<file path="src/rtl/demux_sched_pkg.sv">
// demux_sched_pkg: shared constants and types for the 1-to-8 demux scheduler
package demux_sched_pkg;
  localparam int NLANES = 8;
  localparam int SELW = 3;
  localparam logic MODE_RR = 1'b0;
  localparam logic MODE_DIR = 1'b1;
  localparam logic [7:0] DROP_MAX = 8'd255;
  typedef enum logic {EMPTY, FULL} state_t;
endpackage

</file>
<file path="src/rtl/demux_rr_scheduler_rr_pick8.sv">
// rr_pick8: cyclic priority finder returning the first set mask bit at or after start
module rr_pick8 (
  input  logic [7:0] mask,
  input  logic [2:0] start,
  output logic [2:0] idx,
  output logic       found
);
  always_comb begin
    idx = '0;
    found = 1'b0;
    for (int i = 7; i >= 0; i--) begin
      if (mask[3'(int'(start) + i)]) begin
        idx = 3'(int'(start) + i);
        found = 1'b1;
      end
    end
  end
endmodule

</file>
<file path="src/rtl/demux_rr_scheduler.sv">
// demux_rr_scheduler: one-entry holding stage steering words to 8 lanes by round-robin or directed select
module demux_rr_scheduler
  import demux_sched_pkg::*;
#(
  parameter int DW = 8
) (
  input  logic              clk,
  input  logic              rst_n,
  input  logic              mode,
  input  logic              in_valid,
  output logic              in_ready,
  input  logic [DW-1:0]     in_data,
  input  logic [SELW-1:0]   in_sel,
  input  logic [NLANES-1:0] lane_en,
  output logic [NLANES-1:0] out_valid,
  input  logic [NLANES-1:0] out_ready,
  output logic [DW-1:0]     out_data,
  output logic [SELW-1:0]   sel,
  output logic              drop,
  output logic [7:0]        drop_cnt
);
  state_t state_q, state_d;
  logic [DW-1:0] data_q, data_d;
  logic [SELW-1:0] sel_q, sel_d, ptr_q, ptr_d, rr_idx;
  logic drop_q, drop_d, rr_found, complete, accept, store, dropped, dir;
  logic [7:0] drop_cnt_q, drop_cnt_d;
  rr_pick8 u_pick (
    .mask  (lane_en),
    .start (ptr_q),
    .idx   (rr_idx),
    .found (rr_found)
  );
  assign dir = (mode == MODE_DIR);
  assign complete = (state_q == FULL) && out_ready[sel_q];
  assign in_ready = rst_n && (state_q == EMPTY || complete) && (dir || |lane_en);
  assign accept = in_valid && in_ready;
  assign store = accept && (dir ? lane_en[in_sel] : rr_found);
  assign dropped = accept && dir && !lane_en[in_sel];
  always_comb begin
    state_d = store ? FULL : complete ? EMPTY : state_q;
    data_d = store ? in_data : data_q;
    sel_d = store ? (dir ? in_sel : rr_idx) : sel_q;
    ptr_d = (store && !dir) ? rr_idx + 3'd1 : ptr_q;
    drop_d = dropped;
    drop_cnt_d = (dropped && drop_cnt_q != DROP_MAX) ? drop_cnt_q + 8'd1 : drop_cnt_q;
  end
  always_ff @(posedge clk) begin
    if (!rst_n) begin
      state_q <= EMPTY;
      data_q <= '0;
      sel_q <= '0;
      ptr_q <= '0;
      drop_q <= 1'b0;
      drop_cnt_q <= '0;
    end else begin
      state_q <= state_d;
      data_q <= data_d;
      sel_q <= sel_d;
      ptr_q <= ptr_d;
      drop_q <= drop_d;
      drop_cnt_q <= drop_cnt_d;
    end
  end
  assign out_valid = (rst_n && state_q == FULL) ? {{(NLANES-1){1'b0}}, 1'b1} << sel_q : '0;
  assign out_data = data_q;
  assign sel = sel_q;
  assign drop = drop_q;
  assign drop_cnt = drop_cnt_q;
endmodule

</file>
<file path="config.mk">
export PLATFORM = ihp-sg13g2
export DESIGN_NAME = demux_rr_scheduler
export DESIGN_NICKNAME = d
export VERILOG_FILES = /design/src/rtl/demux_sched_pkg.sv /design/src/rtl/demux_rr_scheduler_rr_pick8.sv /design/src/rtl/demux_rr_scheduler.sv
export SDC_FILE = /design/constraint.sdc
export NUM_CORES = 1
export LEC_CHECK = 0
export ABC_CLOCK_PERIOD_IN_PS = 5250
export BUFFER_PORTS_ARGS = -buffer_cell sg13g2_buf_2
export CAP_MARGIN = 20
export CORE_MARGIN = 24
export CORE_UTILIZATION = 61
export CTS_CLUSTER_SIZE = 8
export DETAILED_ROUTE_END_ITERATION = 10
export PLACE_DENSITY = 0.95
export SETUP_SLACK_MARGIN = 0.2
export SLEW_MARGIN = 20
export SYNTH_ARGS = -nofsm -noshare
export SYNTH_HDL_FRONTEND = slang
export SYNTH_HIERARCHICAL = 1
export SYNTH_SLANG_ARGS = --single-unit
</file>
<file path="constraint.sdc">
create_clock -name clk -period 5.25 [get_ports clk]
set_clock_uncertainty 0.1 [all_clocks]
set_input_delay 1.05 -clock clk [delete_from_list [all_inputs] [get_ports clk]]
set_output_delay 1.05 -clock clk [all_outputs]
set_load 0.005 [all_outputs]
</file>
==> metrics.md, run 1 <==
| Metric | Value |
|---|---|
| Status | `finished clean` |
| # H-tree levels | `2` |
| Finished Core Util | `75.46%` |
| Hold_ws | `0.2453 ns` |
| Xor/xnor cell area share of the yosys netlist | `1.663%` |
| Max Freq | `0.3301 GHz` |
| Element type at the critical path end | `output port` |
| WP data arrival | `1.88 ns` |
| Metal3 WL | `3862 microns` |
| Layout Nets | `401` |
| Buf+Inv Stages, Crit Path | `3` |
| Hold_buf cts | `0` |
| Critical setup path kind | `input pin to output port` |
| Compound-cell area share of the yosys netlist | `9.436%` |
| Ys Warns | `4` |
| Vias/cell | `6.663` |
| Max-fanout violation count | `0` |
| Ant. Diodes | `0` |
| Multi-input logic area | `0.002874 sq mm` |
| Tmin final | `3.029 ns` |
| Synth cell types | `37` |
| Root Buffer | `buf_4` |
| First-pass GRT wire length | `16,020 microns` |
| Worst-margin pin slew | `0.3242 ns` |
| Post-synthesis sequential area ratio | `26.94%` |
| Leak | `135.5 nW` |
| Drc violations | `0` |
| Syn Inst Count | `273` |
| Area of the mapped netlist | `0.004364 sq mm` |
| Worst path slowest cell | `nor4_2` |
| FF+latch area | `0.001176 sq mm` |
| Total die area | `0.01758 sq mm` |
| PwrDens | `149.1 mW/mm^2` |
| TritonCTS Buffers | `5` |
| TritonRoute pass-1 iters | `4` |
| Setup Viol. Count Final | `0` |
| Top FF cell, synth | `dfrbpq_1` |
| # resized after CTS | `0` |
| Final hold vios | `0` |
| Metal4 Routed Length | `819 microns` |
| Syn_area_per_cell | `15.98 sq um` |
| Slowest stage delay, CP | `0.27 ns` |
| Largest area contributor in the netlist | `dfrbpq_1` |
| Area added between synthesis and finish | `15.97%` |
| Vias | `2,452` |
| Period utilisation layout | `57.70%` |
| Synth top area cells | `dfrbpq_1 27%, mux2_1 16%, mux4_1 9.6%` |
| Wire per inst | `28.40 microns` |
| Total track usage | `8.007%` |
| Clock sink total | `24` |
| Power Total | `754.7 uW` |
| Initial Utilization | `65.07%` |
| Max Root-Sink Buffers | `2` |
| Post-synth top cells | `39 x mux2_1, 25 x and2_1, 24 x dfrbpq_1, 24 x nor2_1, 16 x a21oi_1` |
| Metal4 Usage GRT | `0.4439%` |
| Mux cell area share after synthesis | `26.74%` |
| Fin. max-slew vios | `0` |
| CTS tree | `built` |
| DR iter-0 viols | `260` |
| Most frequent CP cell | `buf_2` |
| Detailed Place HPWL | `8823 microns` |
| #FFs+latches synth | `24` |
| Post-Route WL | `10,450 microns` |
| Top-count cell post-synth | `mux2_1` |
| Nature of the critical path startpoint | `input pin` |
| Max_cap viols | `0` |
| Critical Path RT | `4.10 ns` |
| Hold WC Path Type | `flip-flop to flip-flop` |
| Rows | `21` |
| Simple-gate share of the synthesized area | `28.03%` |
| Post-CTS setup buffer count | `0` |
| N_taps | `0` |
| CP Max Fanout | `8` |
| Max rail drop VDD | `1.606 mV` |
| Fill cells | `297` |
| Initial antenna violation count | `0` |
| GRT busiest layer | `Metal2` |
| I/O pin total | `60` |
| Die X | `132.6 microns` |
| Layout cell share with drive strength beyond 1 | `21.20%` |
| GR Overflow Total | `0` |
| GR Util Metal3 | `10.51%` |
| Worst path top cell family by delay | `simple AND/OR/NAND/NOR gates` |
| Clock Latency Late Sink | `0.19 ns` |
| Clock-pin slew on the worst setup and hold paths | `0.04 ns` |
| Port bufs | `59` |
| Total Neg Setup Slack | `0 ns` |
| Synth top area share | `26.94%` |
| Wl on Metal2 | `5740 microns` |
| Core ar. | `0.006706 sq mm` |
| Vias in the first global route | `2,357` |
| Largest family of logic cells by synthesized area | `simple AND/OR/NAND/NOR gates` |
| Die H | `132.6 microns` |
| RePlAce Congestion | `0.5377` |
| Largest net degree at the start of global routing | `9` |
| Routed Antenna Nets | `0` |
| Cells along the critical path | `buf_2 > buf_1 > or4_1 > nor4_1 > nor4_2 > buf_2` |
| GR Layer Usage Metal2 | `22.56%` |
| Slew Limit Headroom | `87.07%` |
| RSZ-0062 raised after global routing | `no` |
cell families (layout without fill, tap and decap cells):
kind of cell / count (synthesis) / in the layout
DFF: 24 / 24
AOI/OAI and AO/OA: 41 / 41
other: 1 / 24
xor gates and xnor gates: 5 / 5
muxes: 52 / 52
and+or+nand+nor: 124 / 124
buffers and inverters: 26 / 98
metal layers:
metal	vias up	part of all wire (%)
Metal3	146	37
Metal5	-	0.27
Metal4	4	7.8
Metal2	1116	55
Metal1	1186	-
metrics by stage:
stage	worst slack [ns]	cells	instance area, sq um
4_1_cts	2.222	368	5060
5_1_grt	2.146	368	5060
3_3_place_gp	2.256	363	4988
6_report	2.221	368	5060
3_5_place_dp	2.217	363	4988
2_1_floorplan	2.573	296	4531
tightest hold or removal path, stage by stage, from the launching register on:
cell and delay [ns]:
dfrbpq_1 0.20, inv_1 0.05, a21oi_1 0.06
power breakdown:
part / switching (mW) / internal, mW / total [mW]
Clock: 0.0357 / 0.0351 / 0.0709
Combinational: 0.209 / 0.189 / 0.398
Sequential: 0.0152 / 0.270 / 0.285
cells in the final DEF (no fill, tap or decap):
cell type  netlist  layout
buf_2            7      59
mux2_1          39      39
and2_1          25      25
nor2_1          24      24
dfrbpq_1        24      24
tiehi            1      24
buf_1            3      24
a21oi_1         16      16
nand3_1         13      13
o21ai_1         13      13
nand2_1         11      11
nor3_1          11      11
mux4_1          11      11
inv_1           10      10
a21o_1           8       8
nor4_2           7       7
nand4_1          6       6
nand2b_1         5       5
and4_1           5       5
buf_4            2       5
nor2b_1          4       4
xnor2_1          4       4
nor4_1           3       3
a22oi_1          3       3
nor2_2           2       2
and3_1           2       2
mux2_2           2       2
nand3b_1         1       1
or4_1            1       1
or3_1            1       1
xor2_1           1       1
nand2_2          1       1
nor2b_2          1       1
a21oi_2          1       1
or2_1            1       1
flip-flops by register name, summed over array words and instances (netlist names):
name	count
out_data	8
ptr_q	3
sel	3
drop	1
drop_cnt	8
state_q	1
area by class of cell:
cell class | instances | area share, %
tie cells | 24 | 3.442
flip-flops and latches | 24 | 23.23
repair buffers | 83 | 14.02
inverters | 10 | 1.076
clock buffers | 5 | 1.434
multi-input cells | 222 | 56.79
final timing paths:
check	slack, ns	depth (start not counted)	startpoint	end
worst max register to register	2.70	12	ptr_q[1]	out_data[6]
worst min-delay path	0.25	2	drop_cnt[7]	drop_cnt[7]
worst max-delay path	2.22	6	lane_en[4]	in_ready
worst min register to register	0.25	2	drop_cnt[7]	drop_cnt[7]
No activity file was read; power rests on OpenSTA's default activity.
==> run 2, diff against run 1 <==
--- a/config.mk
+++ b/config.mk
@@ -5,14 +5,14 @@
 export SDC_FILE = /design/constraint.sdc
 export NUM_CORES = 1
 export LEC_CHECK = 0
-export ABC_CLOCK_PERIOD_IN_PS = 5250
+export ABC_CLOCK_PERIOD_IN_PS = 2850
 export BUFFER_PORTS_ARGS = -buffer_cell sg13g2_buf_2
 export CAP_MARGIN = 20
 export CORE_MARGIN = 24
-export CORE_UTILIZATION = 61
+export CORE_UTILIZATION = 57
 export CTS_CLUSTER_SIZE = 8
 export DETAILED_ROUTE_END_ITERATION = 10
-export PLACE_DENSITY = 0.95
+export PLACE_DENSITY = 0.91
 export SETUP_SLACK_MARGIN = 0.2
 export SLEW_MARGIN = 20
 export SYNTH_ARGS = -nofsm -noshare
==> constraint.sdc (replaced) <==
create_clock -name clk -period 2.85 [get_ports clk]
set_clock_uncertainty 0.1 [all_clocks]
set_input_delay 0.57 -clock clk [delete_from_list [all_inputs] [get_ports clk]]
set_output_delay 0.57 -clock clk [all_outputs]
set_load 0.005 [all_outputs]
==> run 2 against run 1 <==
Effect of this change:
- combinational power rose by 83%
- register-to-register slack got worse by 2.2 ns
- power rose by 84%
- core utilization fell by 5.8 points
- routed wire length fell by 5.9%
- die area rose by 4.4%
- via count fell by 4.4%
- critical path type is now flip-flop to flip-flop
- global-route usage fell by 0.77 points
- cell area barely moved
- critical path depth rose by 5
- sequential power rose by 84%
==> metrics.md, run 2 (synthesized netlist as in run 1, its figures left out) <==
| Metric | Value |
|---|---|
| Status | `finished clean` |
| Die X | `135.5 microns` |
| Ant. Diodes | `0` |
| Tmin final | `2.350 ns` |
| TritonCTS Buffers | `5` |
| Clock sink total | `24` |
| Worst-margin pin slew | `0.3262 ns` |
| Setup Viol. Count Final | `0` |
| Total track usage | `7.234%` |
| # resized after CTS | `0` |
| Psw | `478.9 uW` |
| Clock-pin slew on the worst setup and hold paths | `0.05 ns` |
| Largest net degree at the start of global routing | `9` |
| Hold_buf cts | `0` |
| Final hold vios | `0` |
| WP data arrival | `2.33 ns` |
| Nature of the critical path startpoint | `flip-flop` |
| Clock Latency Late Sink | `0.19 ns` |
| Element type at the critical path end | `flip-flop` |
| RSZ-0062 raised after global routing | `no` |
| Layout cell share with drive strength beyond 1 | `21.47%` |
| Power Total | `1.390 mW` |
| Post-CTS setup buffer count | `0` |
| Period utilisation layout | `82.47%` |
| Vias in the first global route | `2,286` |
| Max-fanout violation count | `0` |
| Fill cells | `355` |
| Comb power frac | `52.4%` |
| FF+latch area | `0.001176 sq mm` |
| Critical Path RT | `2.83 ns` |
| Switching Share | `34.44%` |
| Max Root-Sink Buffers | `2` |
| Slew Limit Headroom | `86.99%` |
| Initial Utilization | `60.06%` |
| Critical setup path kind | `flip-flop to flip-flop` |
| Max_cap viols | `0` |
| Hold_ws | `0.2488 ns` |
| Post-Route WL | `9830 microns` |
| Area added between synthesis and finish | `16.01%` |
| Initial antenna violation count | `0` |
| Drc violations | `0` |
| Max rail drop VDD | `5.403 mV` |
| Worst path slowest cell | `dfrbpq_1` |
| RePlAce Congestion | `0.5240` |
| Detailed Place HPWL | `7980 microns` |
| # H-tree levels | `2` |
| GR Overflow Total | `0` |
| N_taps | `0` |
| Power share of the clock group | `9.8%` |
| I/O pin total | `60` |
| Vias | `2,345` |
| Pint | `911.4 uW` |
| Wire per inst | `26.71 microns` |
| Routed Antenna Nets | `0` |
| Hold WC Path Type | `flip-flop to flip-flop` |
| Root Buffer | `buf_4` |
| Total Neg Setup Slack | `0 ns` |
| Vias/cell | `6.372` |
| Die H | `135.5 microns` |
| TritonRoute pass-1 iters | `4` |
| Port bufs | `59` |
| Total die area | `0.01836 sq mm` |
| Fin. max-slew vios | `0` |
| Most frequent cells in the layout | `60 x buf_2, 39 x mux2_1, 25 x and2_1` |
| CP Max Fanout | `8` |
| Core ar. | `0.007265 sq mm` |
| First-pass GRT wire length | `15,130 microns` |
| Cells along the critical path | `buf_1 > nor2_2 > a22oi_1 > nand3_1 > nor3_1 > nand4_1 > nor2b_1 > a21o_1 > nand3_1 > buf_1 > mux2_1` |
| Layout Nets | `401` |
| PwrDens | `274.7 mW/mm^2` |
| Buf+Inv Stages, Crit Path | `2` |
| CTS tree | `built` |
| Max Freq | `0.4255 GHz` |
| Most common cell after layout, fill and taps aside | `buf_2` |
| Reg2reg setup slack | `0.50 ns` |
| Worst path top cell family by delay | `simple AND/OR/NAND/NOR gates` |
| Flop pwr share | `37.8%` |
| DR iter-0 viols | `274` |
| Rows | `22` |
| Multi-input logic area | `0.002874 sq mm` |
| Leak | `166.0 nW` |
| Slowest stage delay, CP | `0.28 ns` |
==> run 2: per-stage QoR <==
stage | setup slack, ns | cell area (sq um) | std cells | util [%]
2_1_floorplan | 0.8020 | 4531 | 296 | -
3_3_place_gp | 0.4957 | 4990 | 363 | 68.68
3_5_place_dp | 0.4350 | 4990 | 363 | 68.68
4_1_cts | 0.5439 | 5062 | 368 | 69.68
5_1_grt | 0.3058 | 5062 | 368 | 69.68
6_report | 0.4996 | 5062 | 368 | 69.68
==> run 2: final cells by class <==
cell class                      count  area share (%)
Clock buffer                        5           1.434
Inverter                           10           1.075
Multi-Input combinational cell    222           56.77
Sequential cell                    24           23.23
Tie cell                           24           3.441
Timing Repair Buffer               83           14.05
==> run 2: worst min-delay path: stages, from the launching register on <==
cell and delay, ns:
dfrbpq_1 0.22, a21oi_1 0.06, nor3_1 0.04
==> run 2: worst paths after layout <==
path | from | end | cells past startpoint
max | ptr_q[0] | out_data[0] | 11
min | drop_cnt[4] | drop_cnt[4] | 2
max reg2reg | ptr_q[0] | out_data[0] | 11
min reg2reg | drop_cnt[4] | drop_cnt[4] | 2
==> run 2: layer usage <==
layer / vias up / share of wire (%) / routed length, microns / GRT usage [%]
Metal5: - / 0 / 0 / 0
Metal4: 0 / 5.7 / 564 / 0.1272
Metal1: 1192 / - / - / -
Metal2: 1048 / 55 / 5439 / 20.31
Metal3: 105 / 39 / 3826 / 9.778
==> run 2: power by group through the flow <==
stage	Clock [mW]	Sequential, mW	Combinational [mW]
finish	0.136	0.525	0.729
floorplan	0	0.517	0.615
CTS	0.138	0.525	0.715
detailed placement	0	0.531	0.712
global placement	0	0.529	0.688
global route	0.149	0.528	0.787
==> run 3, diff against run 2 <==
--- a/config.mk
+++ b/config.mk
@@ -5,14 +5,14 @@
 export SDC_FILE = /design/constraint.sdc
 export NUM_CORES = 1
 export LEC_CHECK = 0
-export ABC_CLOCK_PERIOD_IN_PS = 2850
+export ABC_CLOCK_PERIOD_IN_PS = 1900
 export BUFFER_PORTS_ARGS = -buffer_cell sg13g2_buf_2
 export CAP_MARGIN = 20
 export CORE_MARGIN = 24
-export CORE_UTILIZATION = 57
+export CORE_UTILIZATION = 51
 export CTS_CLUSTER_SIZE = 8
 export DETAILED_ROUTE_END_ITERATION = 10
-export PLACE_DENSITY = 0.91
+export PLACE_DENSITY = 0.86
 export SETUP_SLACK_MARGIN = 0.2
 export SLEW_MARGIN = 20
 export SYNTH_ARGS = -nofsm -noshare
==> constraint.sdc (replaced) <==
create_clock -name clk -period 1.9 [get_ports clk]
set_clock_uncertainty 0.1 [all_clocks]
set_input_delay 0.38 -clock clk [delete_from_list [all_inputs] [get_ports clk]]
set_output_delay 0.38 -clock clk [all_outputs]
set_load 0.005 [all_outputs]
==> run 3 against run 2 <==
Effect of this change:
- worst hold slack better by 0.0033 ns
- non-clock buffer count up 51
- cell count up 14%
- highest routed layer unchanged
==> metrics.md, run 3 (synthesized netlist as in run 1, its figures left out) <==
| Metric | Value |
|---|---|
| Post-Route WL | `11,150 microns` |
| # H-tree levels | `2` |
| Rows | `23` |
| Hold depth | `2` |
| Port bufs | `59` |
| Fin. max-slew vios | `0` |
| Root Buffer | `buf_4` |
| Worst-margin pin slew | `0.2160 ns` |
| Total track usage | `7.512%` |
| First-pass GRT wire length | `17,040 microns` |
| Max-fanout violation count | `0` |
| Critical Path RT | `1.88 ns` |
| Nature of the critical path startpoint | `flip-flop` |
| FF-to-FF End | `ptr_q[2]` |
| Power Total | `2.398 mW` |
| Detailed Place HPWL | `8778 microns` |
| Wire per inst | `26.61 microns` |
| N_taps | `0` |
| Initial Utilization | `54.46%` |
| Tmin final | `1.862 ns` |
| CP Max Fanout | `7` |
| Final hold vios | `0` |
| Vias in the first global route | `2,541` |
| Drc violations | `0` |
| Slew Limit Headroom | `91.39%` |
| GRT busiest layer | `Metal2` |
| Startpoint of the worst hold path | `drop_cnt[6]` |
| RSZ-0062 raised after global routing | `yes` |
| Hold worst-path end | `drop_cnt[6]` |
| Clock-pin slew on the worst setup and hold paths | `0.05 ns` |
| Worst Setup SP | `ptr_q[1]` |
| PwrDens | `422.8 mW/mm^2` |
| Area added between synthesis and finish | `29.98%` |
| Metal4 Usage GRT | `0.3756%` |
| Total Neg Setup Slack | `0 ns` |
| Layout Nets | `452` |
| Critical setup path kind | `flip-flop to flip-flop` |
| Ant. Diodes | `0` |
| Max Root-Sink Buffers | `2` |
| Hold WC Path Type | `flip-flop to flip-flop` |
| GR Util Metal3 | `10.79%` |
| Max Freq | `0.5371 GHz` |
| Setup Viol. Count Final | `0` |
| Die X | `140.5 microns` |
| DR iter-0 viols | `181` |
| Clock Latency Late Sink | `0.19 ns` |
| Initial antenna violation count | `0` |
| WP data arrival | `1.84 ns` |
| RePlAce Congestion | `0.5266` |
| Finished Core Util | `70.79%` |
| Period utilisation layout | `98.00%` |
| Reg2reg setup slack | `0.04 ns` |
| Max_cap viols | `0` |
| FF-to-FF path depth | `13` |
| Largest net degree at the start of global routing | `9` |
| Leak | `179.9 nW` |
| Status | `finished clean` |
| Max rail drop VDD | `4.717 mV` |
| TritonRoute pass-1 iters | `4` |
| CTS tree | `built` |
| GR Overflow Total | `0` |
| R2R Path Start | `ptr_q[1]` |
| Total die area | `0.01974 sq mm` |
| Most common cell after layout, fill and taps aside | `buf_2` |
| Die H | `140.5 microns` |
| TritonCTS Buffers | `5` |
| I/O pin total | `60` |
| Element type at the critical path end | `flip-flop` |
| Routed Antenna Nets | `0` |
| Vias | `2,599` |
| Vias/cell | `6.203` |
| Clock sink total | `24` |
| Layout cell share with drive strength beyond 1 | `29.36%` |
| GR Layer Usage Metal2 | `20.02%` |
| Core ar. | `0.008012 sq mm` |
| Most frequent cells in the layout | `75 x buf_2, 51 x buf_1, 35 x mux2_1` |
==> run 3: cell count changes in the layout (fill, tap and decap cells not counted), sizes merged <==
cell,previous run,this run
buf,88,139
==> run 3: critical path: stages (launching register included) <==
cell and delay (ns):
dfrbpq_2 0.22, buf_8 0.10, buf_16 0.07, mux4_1 0.27, buf_1 0.10, nor4_2 0.14, nor4_2 0.09, nor4_2 0.15
o21ai_1 0.10, nand4_1 0.05, buf_2 0.10, nand2_2 0.06, xnor2_1 0.09, mux2_1 0.12
==> run 3: where the power goes <==
part	switching (mW)	internal, mW	total, mW
registers	0.0382	0.749	0.788
clock network	0.107	0.0971	0.204
logic	0.702	0.705	1.41
==> run 3: per-stage QoR <==
step / hold slack [ns] / std cells / instance area, sq um / setup WS [ns]
finish: 0.2521 / 419 / 5672 / 0.03806
global route: 0.2614 / 419 / 5672 / -0.02528
CTS: 0.2437 / 412 / 5570 / 0.1293
detailed placement: 0.2298 / 393 / 5287 / -0.08130
global placement: 0.2192 / 393 / 5287 / -0.03272
floorplan: 0.2075 / 296 / 4645 / 0.1093
==> run 3: final cells by class <==
cell class | count | area [sq um]
clock buffers | 5 | 72.58
fillers | 400 | 2341
inverters | 10 | 58.06
multi-input cells | 222 | 2961
flip-flops and latches | 24 | 1181
tie cells | 24 | 174.2
repair buffers | 134 | 1225
==> run 3: how the worst max path moves through the flow <==
stage,cells past startpoint,end,slack [ns]
after floorplan,11,sel[0],0.11
after global placement,11,sel[1],-0.03
after detailed placement,10,sel[1],-0.08
after CTS,13,ptr_q[2],0.13
after global routing,13,ptr_q[2],-0.03
final,13,ptr_q[2],0.04
==> run 3: layer usage <==
metal	vias up	part of all wire, %	wire [microns]
Metal1	1294	-	-
Metal2	1189	55	6116
Metal3	116	40	4442
Metal4	0	5.3	592
Metal5	-	0	0
==> run 3: repair_timing <==
item / in CTS / in global routing
pin swaps: 16 / 6
gates resized for setup: 20 / 10
setup buffers: 14 / 7
setup endpoints to repair: 15 / 21
hold buffers: 0 / 0
